### src/rtl/icache_control.sv
// Direct-mapped 16-frame, one-word-per-frame instruction cache in front of memory_control.
// Define ICACHE_FWD_EN to forward fill data to the datapath in the fill cycle.
module icache_control (
  input  logic        CLK,
  input  logic        nRST,
  input  logic        imemREN,
  input  logic [31:0] imemaddr,
  output logic [31:0] imemload,
  output logic        ihit,
  output logic        iREN,
  output logic [31:0] iaddr,
  input  logic [31:0] iload,
  input  logic        iwait
);

  typedef enum logic {IDLE = 1'b0, FETCH = 1'b1} state_t;

  state_t      state;
  logic [31:0] miss_addr;
  logic [15:0] valid;
  logic [25:0] tags [16];
  logic [31:0] data [16];

  logic [3:0]  req_idx;
  logic [25:0] req_tag;
  logic [3:0]  fill_idx;
  logic        lookup_hit;
  logic        fill_done;
  logic        fwd_hit;

  // Byte offset never selects anything: frames hold exactly one word.
  logic        unused_byte_offset;
  assign unused_byte_offset = ^imemaddr[1:0];

  assign req_idx  = imemaddr[5:2];
  assign req_tag  = imemaddr[31:6];
  assign fill_idx = miss_addr[5:2];

  assign lookup_hit = (state == IDLE) && imemREN && valid[req_idx] &&
                      (tags[req_idx] == req_tag);
  assign fill_done  = (state == FETCH) && !iwait;

`ifdef ICACHE_FWD_EN
  assign fwd_hit = fill_done && imemREN && (imemaddr[31:2] == miss_addr[31:2]);
`else
  assign fwd_hit = 1'b0;
`endif

  always_comb begin
    ihit     = lookup_hit | fwd_hit;
    imemload = '0;
    if (lookup_hit) begin
      imemload = data[req_idx];
    end else if (fwd_hit) begin
      imemload = iload;
    end
  end

  // Fill request is a pure function of state, so reset drops it immediately.
  assign iREN  = (state == FETCH);
  assign iaddr = iREN ? miss_addr : '0;

  always_ff @(posedge CLK or negedge nRST) begin
    if (!nRST) begin
      state     <= IDLE;
      miss_addr <= '0;
      valid     <= '0;
      for (int i = 0; i < 16; i++) begin
        tags[i] <= '0;
        data[i] <= '0;
      end
    end else begin
      case (state)
        IDLE: begin
          if (imemREN && !lookup_hit) begin
            miss_addr <= {imemaddr[31:2], 2'b00};
            state     <= FETCH;
          end
        end
        FETCH: begin
          // The fill completes even if the datapath has moved on or dropped its request.
          if (!iwait) begin
            valid[fill_idx] <= 1'b1;
            tags[fill_idx]  <= miss_addr[31:6];
            data[fill_idx]  <= iload;
            state           <= IDLE;
          end
        end
        default: state <= IDLE;
      endcase
    end
  end

endmodule
### config.mk
export PLATFORM = asap7
export DESIGN_NAME = icache_control
export DESIGN_NICKNAME = d
export VERILOG_FILES = /design/src/rtl/icache_control.sv
export SDC_FILE = /design/constraint.sdc
export NUM_CORES = 1
export LEC_CHECK = 0
export BUFFER_PORTS_ARGS = -buffer_cell BUFx2_ASAP7_75t_R
export CAP_MARGIN = 20
export CORE_ASPECT_RATIO = 1.75
export CORE_MARGIN = 2.5
export CORE_UTILIZATION = 36
export CORNER = TC
export DETAILED_ROUTE_END_ITERATION = 10
export GPL_TIMING_DRIVEN = 0
export MAX_ROUTING_LAYER = M5
export PLACE_DENSITY_LB_ADDON = 0.2
export REMOVE_ABC_BUFFERS = 1
export SYNTH_ARGS = -nofsm -noshare
export SYNTH_HDL_FRONTEND = slang
export SYNTH_SLANG_ARGS = --single-unit
### constraint.sdc
# times in ps, capacitances in fF
create_clock -name CLK -period 1200 [get_ports CLK]
set_clock_uncertainty 10 [all_clocks]
set_input_delay 60 -clock CLK [delete_from_list [all_inputs] [get_ports CLK]]
set_output_delay 60 -clock CLK [all_outputs]
set_load 0.5 [all_outputs]
==> out/results.ini, run 1 <==
[timing]
worst_pin_slew_ps = 286.7
min_period_over_period_pct = 91.32
finalSetupViolations = 0
relSlewSlack_pct = 10.41
hold_violations = 0
slew_viol_final = 0
grt_setup_unrepaired = false
fmax_ghz = 0.9126
fin_crit_ps = 1096
setup_slack_ps = 104.2
hold_slack_ps = 14.91

[global_routing]
grt_overflow = 0
grt_usage_pct = 12.65
grt_pass1_wl_mm = 32.08
m2_usage_pct = 21.76
busiest_layer = M3
m3_usage_pct = 22.05
grt_max_degree = 92
use_m4_pct = 1.322
grt_pass1_vias = 49201

[die]
die_h_um = 66.27
row_count = 226
start_util_pct = 36.22
pin_count = 134
dieArea_um2 = 2651
core-area_um2 = 2132
die_x_um = 40.01

[route]
wl_mm = 22.26
drt-initial-drc-count = 1300
route.vias.total = 56421
drc = 0
drt-vias-per-instance = 8.045
wire_per_inst_um = 3.175
firstDrtPassIters = 4
final_antenna_net_count = 0

[finish]
nets = 6477
mostFrequentLayoutCells = DFFASRHQNx1, TIEHIx1, AO21x1, NAND2x1, AND3x1
antennaDiodeCount = 0
layout-drive-gt1-share_pct = 20.60
stdcell_count = 7013
synthToLayoutAreaGrowth_pct = 14.96

[power]
internal_power_mw = 2.794
power_switching_mw = 1.234
combPwrFrac_pct = 30.8
ir_drop_uv = 1669
power.density_nw_per_um2 = 4539
p_seq_share_pct = 48.0
leakage_nw = 669.8
power_frac_clock_pct = 21.2
swShare_pct = 30.64

[yosys]
synthDistinctLibCells = 44
syn_area_per_cell_um2 = 0.1406
syn_area_um2 = 772.2
ys_ff_latch = 975
seq_area_frac_synth_pct = 47.87
netlist_instances = 5490
yosysWarnings = 1

[clock_tree]
clock-sinks = 975
clkTransAtPathRegs_ps = 19
cts_hold_buffers = 121
clk_latency_ps = 99
cts.path.max_buffers = 3
cts_root_buf = BUFx16f
cts_buffers = 51
cts_tree = done
cts_setup_buffers = 0
h-tree-depth = 2

[worst_setup_path]
worstPathRequired_ps = 1130
cp_common_cell = BUFx24
critPathSlowestCell = AND4x2
critical_path_class = in2out
end_kind = output pin
path_cells = BUFx8, BUFx24, BUFx24, BUFx24, BUFx24, INVx6, BUFx24, OA211x2, OR3x1, AND3x1, OAI21x1, AND4x1, AND5x1, AND4x2, OA21x2, BUFx2
cpLargestDelayFamily = buffers and inverters
slowest_delay_ps = 104
startpoint_type = primary input
worstPathArrival_ps = 1026
path_buf_inv = 8
crit_fanout = 90

[status]
status = complete, no violations

[placed_design]
dp_hpwl_mm = 14.52
port_buffers = 129
post-place-cells = 6801
place_ws_ps = 241.7
place_congestion = 0.5859

[min_path]
hp-class = in2reg

[flow_run]
maxCapViolCount = 0

==> cells by family after synthesis <==
group,count (synthesis),share of synthesized area [%]
buffers and inverters,992,7.851
DFF,975,47.87
AOI/OAI and AO/OA,1702,23.30
xor gates and xnor gates,12,0.2492
other,2,0.01133
and+or+nand+nor,1807,20.72
==> stage by stage <==
step | utilization (%) | cell area, um^2 | TNS, ps | power (mW)
after floorplan | - | 773.4 | 0 | 2.905
after global placement | 37.49 | 799.3 | -1066360 | 3.209
after detailed placement | 39.91 | 850.8 | 0 | 3.181
after CTS | 41.64 | 887.7 | 0 | 4.033
after global routing | 41.64 | 887.7 | 0 | 4.150
final | 41.64 | 887.7 | 0 | 4.029
==> layout make-up <==
| cell class | count | area (um^2) |
|---|---|---|
| well taps | 566 | 16.50 |
| multi-input cells | 3521 | 341.8 |
| clock buffers | 84 | 27.40 |
| tie cells | 977 | 42.73 |
| inverters | 438 | 19.36 |
| repair buffers | 445 | 69.66 |
| flip-flops and latches | 975 | 369.6 |
| clock inverters | 7 | 0.5686 |
| fillers | 10385 | 1244 |
==> tightest hold or removal path: cells and delay by family <==
kind	cells	cell delay, ps
buffers and inverters	2	46
AO/OA/AOI/OAI	1	30
==> layer usage <==
metal  vias to the layer above  wire, um
M1                       19398         -
M2                       33632      7967
M6                           0         0
M7                           -         0
M4                         214      1809
M5                           0       490
M3                        3177     12000
==> sequential cells by signal, summed over array words and instances (netlist names) <==
register   count
miss_addr     30
valid         16
tags         416
data         512
iREN           1
==> final timing paths <==
kind,start,cells after the start,slack (ps),endpoint
setup / recovery,imemaddr[2],16,104,imemload[3]
setup reg to reg,iREN,10,562,iREN
max in group asynchronous,nRST,8,801,data[497]
min in group asynchronous,nRST,5,27,data[354]
hold / removal,iload[12],3,15,data[332]
hold reg to reg,valid[14],1,46,valid[14]
==> power groups by stage <==
| stage | Sequential [mW] | Clock [mW] | Combinational (mW) |
|---|---|---|---|
| final | 1.94 | 0.852 | 1.24 |
| after CTS | 1.94 | 0.860 | 1.24 |
| after global placement | 2.00 | 0 | 1.21 |
| after floorplan | 1.92 | 0 | 0.984 |
| after global routing | 1.96 | 0.886 | 1.30 |
| after detailed placement | 1.96 | 0 | 1.22 |
==> Yosys cell counts <==
| master | instances | area, um^2 |
|---|---|---|
| DFFASRHQNx1 | 975 | 369.6 |
| AO21x1 | 693 | 60.62 |
| NAND2x1 | 567 | 49.60 |
| BUFx2 | 528 | 38.49 |
| AND3x1 | 514 | 44.96 |
| INVx1 | 437 | 19.11 |
| OA211x2 | 420 | 48.99 |
| NOR2x1 | 366 | 32.02 |
| AOI21x1 | 321 | 37.44 |
| OA21x2 | 153 | 15.62 |
| AND2x2 | 152 | 13.30 |
| OR3x1 | 134 | 11.72 |
| OAI22x1 | 33 | 4.811 |
| OAI21x1 | 26 | 3.033 |
| OR4x1 | 19 | 1.939 |
| BUFx3 | 15 | 1.312 |
| OR2x2 | 14 | 1.225 |
| AND4x1 | 13 | 1.327 |
| AO33x2 | 12 | 1.750 |
| XNOR2x2 | 10 | 1.604 |
| AO211x2 | 9 | 2.100 |
| AND5x1 | 8 | 0.9331 |
| NOR3x1 | 8 | 1.283 |
| BUFx6f | 7 | 1.021 |
| NAND3x1 | 6 | 0.9623 |
| AOI211x1 | 5 | 0.8748 |
| AOI22x1 | 5 | 0.7290 |
| OA33x2 | 5 | 0.7290 |
| OR5x1 | 5 | 0.5832 |
| OA22x2 | 4 | 0.5832 |
| AO22x1 | 3 | 0.3937 |
| AO32x1 | 3 | 0.3499 |
| AOI221x1 | 3 | 0.6124 |
| BUFx4f | 3 | 0.3499 |
| AO221x1 | 2 | 0.2916 |
| OA222x2 | 2 | 0.3499 |
| OA31x2 | 2 | 0.4374 |
| XOR2x2 | 2 | 0.3208 |
| AND4x2 | 1 | 0.1166 |
| BUFx12f | 1 | 0.2624 |
| INVx3 | 1 | 0.07290 |
| OA221x2 | 1 | 0.2333 |
| TIEHIx1 | 1 | 0.04374 |
| TIELOx1 | 1 | 0.04374 |
No activity file was read; power rests on OpenSTA's default activity.
==> run 2: changes to the inputs <==
--- a/config.mk
+++ b/config.mk
@@ -11,9 +11,9 @@
 export CORE_MARGIN = 2.5
 export CORE_UTILIZATION = 36
 export CORNER = TC
+export CTS_BUF_LIST = BUFx8_ASAP7_75t_R
 export DETAILED_ROUTE_END_ITERATION = 10
 export GPL_TIMING_DRIVEN = 0
-export MAX_ROUTING_LAYER = M5
 export PLACE_DENSITY_LB_ADDON = 0.2
 export REMOVE_ABC_BUFFERS = 1
 export SYNTH_ARGS = -nofsm -noshare
==> constraint.sdc (replaced) <==
# times in ps, capacitances in fF
create_clock -name CLK -period 1160 [get_ports CLK]
set_clock_uncertainty 10 [all_clocks]
set_input_delay 58 -clock CLK [delete_from_list [all_inputs] [get_ports CLK]]
set_output_delay 58 -clock CLK [all_outputs]
set_load 0.5 [all_outputs]
==> out/results.ini, run 2 (synthesis results as in run 1) <==
[worst_setup_path]
worstPathRequired_ps = 1092
worstPathArrival_ps = 1013
end_kind = output pin
r2r_setup_slack_ps = 521
startpoint_type = primary input
critical_path_class = in2out
crit_fanout = 90

[timing]
relSlewSlack_pct = 8.839
slew_viol_final = 0
fin_crit_ps = 1081
fmax_ghz = 0.9254
hold_slack_ps = 16.10
hold_violations = 0
finalSetupViolations = 0
worst_pin_slew_ps = 291.7
min_period_over_period_pct = 93.16
grt_setup_unrepaired = false

[finish]
antennaDiodeCount = 0
nets = 6592
layout-drive-gt1-share_pct = 21.75
regMostFlops = data
fillers = 10548
largest_reg_flops = 512
post-route-util_pct = 41.74
mostFrequentLayoutCells = DFFASRHQNx1, TIEHIx1, AO21x1, NAND2x1, AND3x1
synthToLayoutAreaGrowth_pct = 15.24
reg_top3 = data (512), tags (416), miss_addr (30)
stdcell_count = 7160

[route]
wl_mm = 22.72
drt-initial-drc-count = 1294
wl_m4_mm = 1.949
drc = 0
drt-vias-per-instance = 8.071
firstDrtPassIters = 4
dr.max_layer_used = M6
final_antenna_net_count = 0
wl_m3_mm = 12.33
m2_length_mm = 7.978
wire_per_inst_um = 3.173
route.vias.total = 57787

[clock_tree]
h-tree-depth = 3
cts_tree = done
cts_root_buf = BUFx8
clk_latency_ps = 105
clkTransAtPathRegs_ps = 15
cts.path.max_buffers = 3
cts_buffers = 112
clock-sinks = 975

[power]
ir_drop_uv = 1319
power.density_nw_per_um2 = 4563
leakage_nw = 664.1

[flow_run]
maxCapViolCount = 0

[placed_design]
dp_hpwl_mm = 14.52
place_congestion = 0.5505
port_buffers = 129
post-place-cells = 6801

[die]
dieArea_um2 = 2651
start_util_pct = 36.22
pin_count = 134
row_count = 226
die_h_um = 66.27
core-area_um2 = 2132
die_x_um = 40.01

[global_routing]
grt_pass1_wl_mm = 32.66
grt_usage_pct = 9.924
grt_overflow = 0
grt_max_degree = 92
grt_pass1_vias = 50290

[status]
status = complete, no violations

[min_path]
hp-class = in2reg

## run 2: timing repair
| action | in CTS | in global routing |
|---|---|---|
| setup buffers | 0 | 0 |
| hold endpoints to repair | 627 | 0 |
| hold buffers | 175 | 0 |
## run 2: power breakdown
group          internal [mW]  switching, mW  leakage, nW
clock network          0.405          0.362         34.1
logic                  0.702          0.586          453
registers               1.67          0.335          177
total                   2.78           1.28          664
## run 2: final timing paths
check | startpoint | end | cells after the start
max in group asynchronous | nRST | data[389] | 8
setup reg to reg | iREN | iREN | 10
hold reg to reg | valid[14] | valid[14] | 1
setup / recovery | imemaddr[2] | imemload[3] | 16
hold / removal | imemaddr[8] | miss_addr[8] | 5
min in group asynchronous | nRST | data[354] | 5
## run 2: cell type report
type,instances,area [um^2],share of cell area (%)
Clock buffer,137,23.97,2.694
Tie cell,977,42.73,4.803
Sequential cell,975,369.6,41.54
Clock inverter,47,2.187,0.2458
Multi-Input combinational cell,3521,341.8,38.42
Timing Repair Buffer,499,73.60,8.271
Inverter,438,19.36,2.176
Tap cell,566,16.50,1.855
## run 2: routing by layer
metal  GRT usage [%]  vias up
M7                 0        -
M5             1.571        2
M3             22.69     3495
M1                 -    19660
M6                 0        0
M2             21.78    34317
M4             1.611      313
## run 2: worst max-delay path: stages
cell and delay, ps:
BUFx8 28, BUFx24 34, BUFx24 54, BUFx24 59, BUFx24 70, INVx6 50
BUFx24 51, AND2x2 32, OA33x2 27, AND4x1 39, OR3x1 31, AND5x1 43
AND5x1 43, AND4x2 101, OA21x2 51, BUFx2 20
## run 2: through the flow
step	worst slack, ps	setup TNS (ps)	area [um^2]	power [mW]
6_report	79.36	0	889.8	4.060
5_1_grt	51.23	0	889.8	4.189
4_1_cts	186.9	0	889.8	4.062
3_5_place_dp	206.6	0	850.8	3.291
3_3_place_gp	-2367	-1131820	799.3	3.319
2_1_floorplan	106.7	0	773.4	3.005
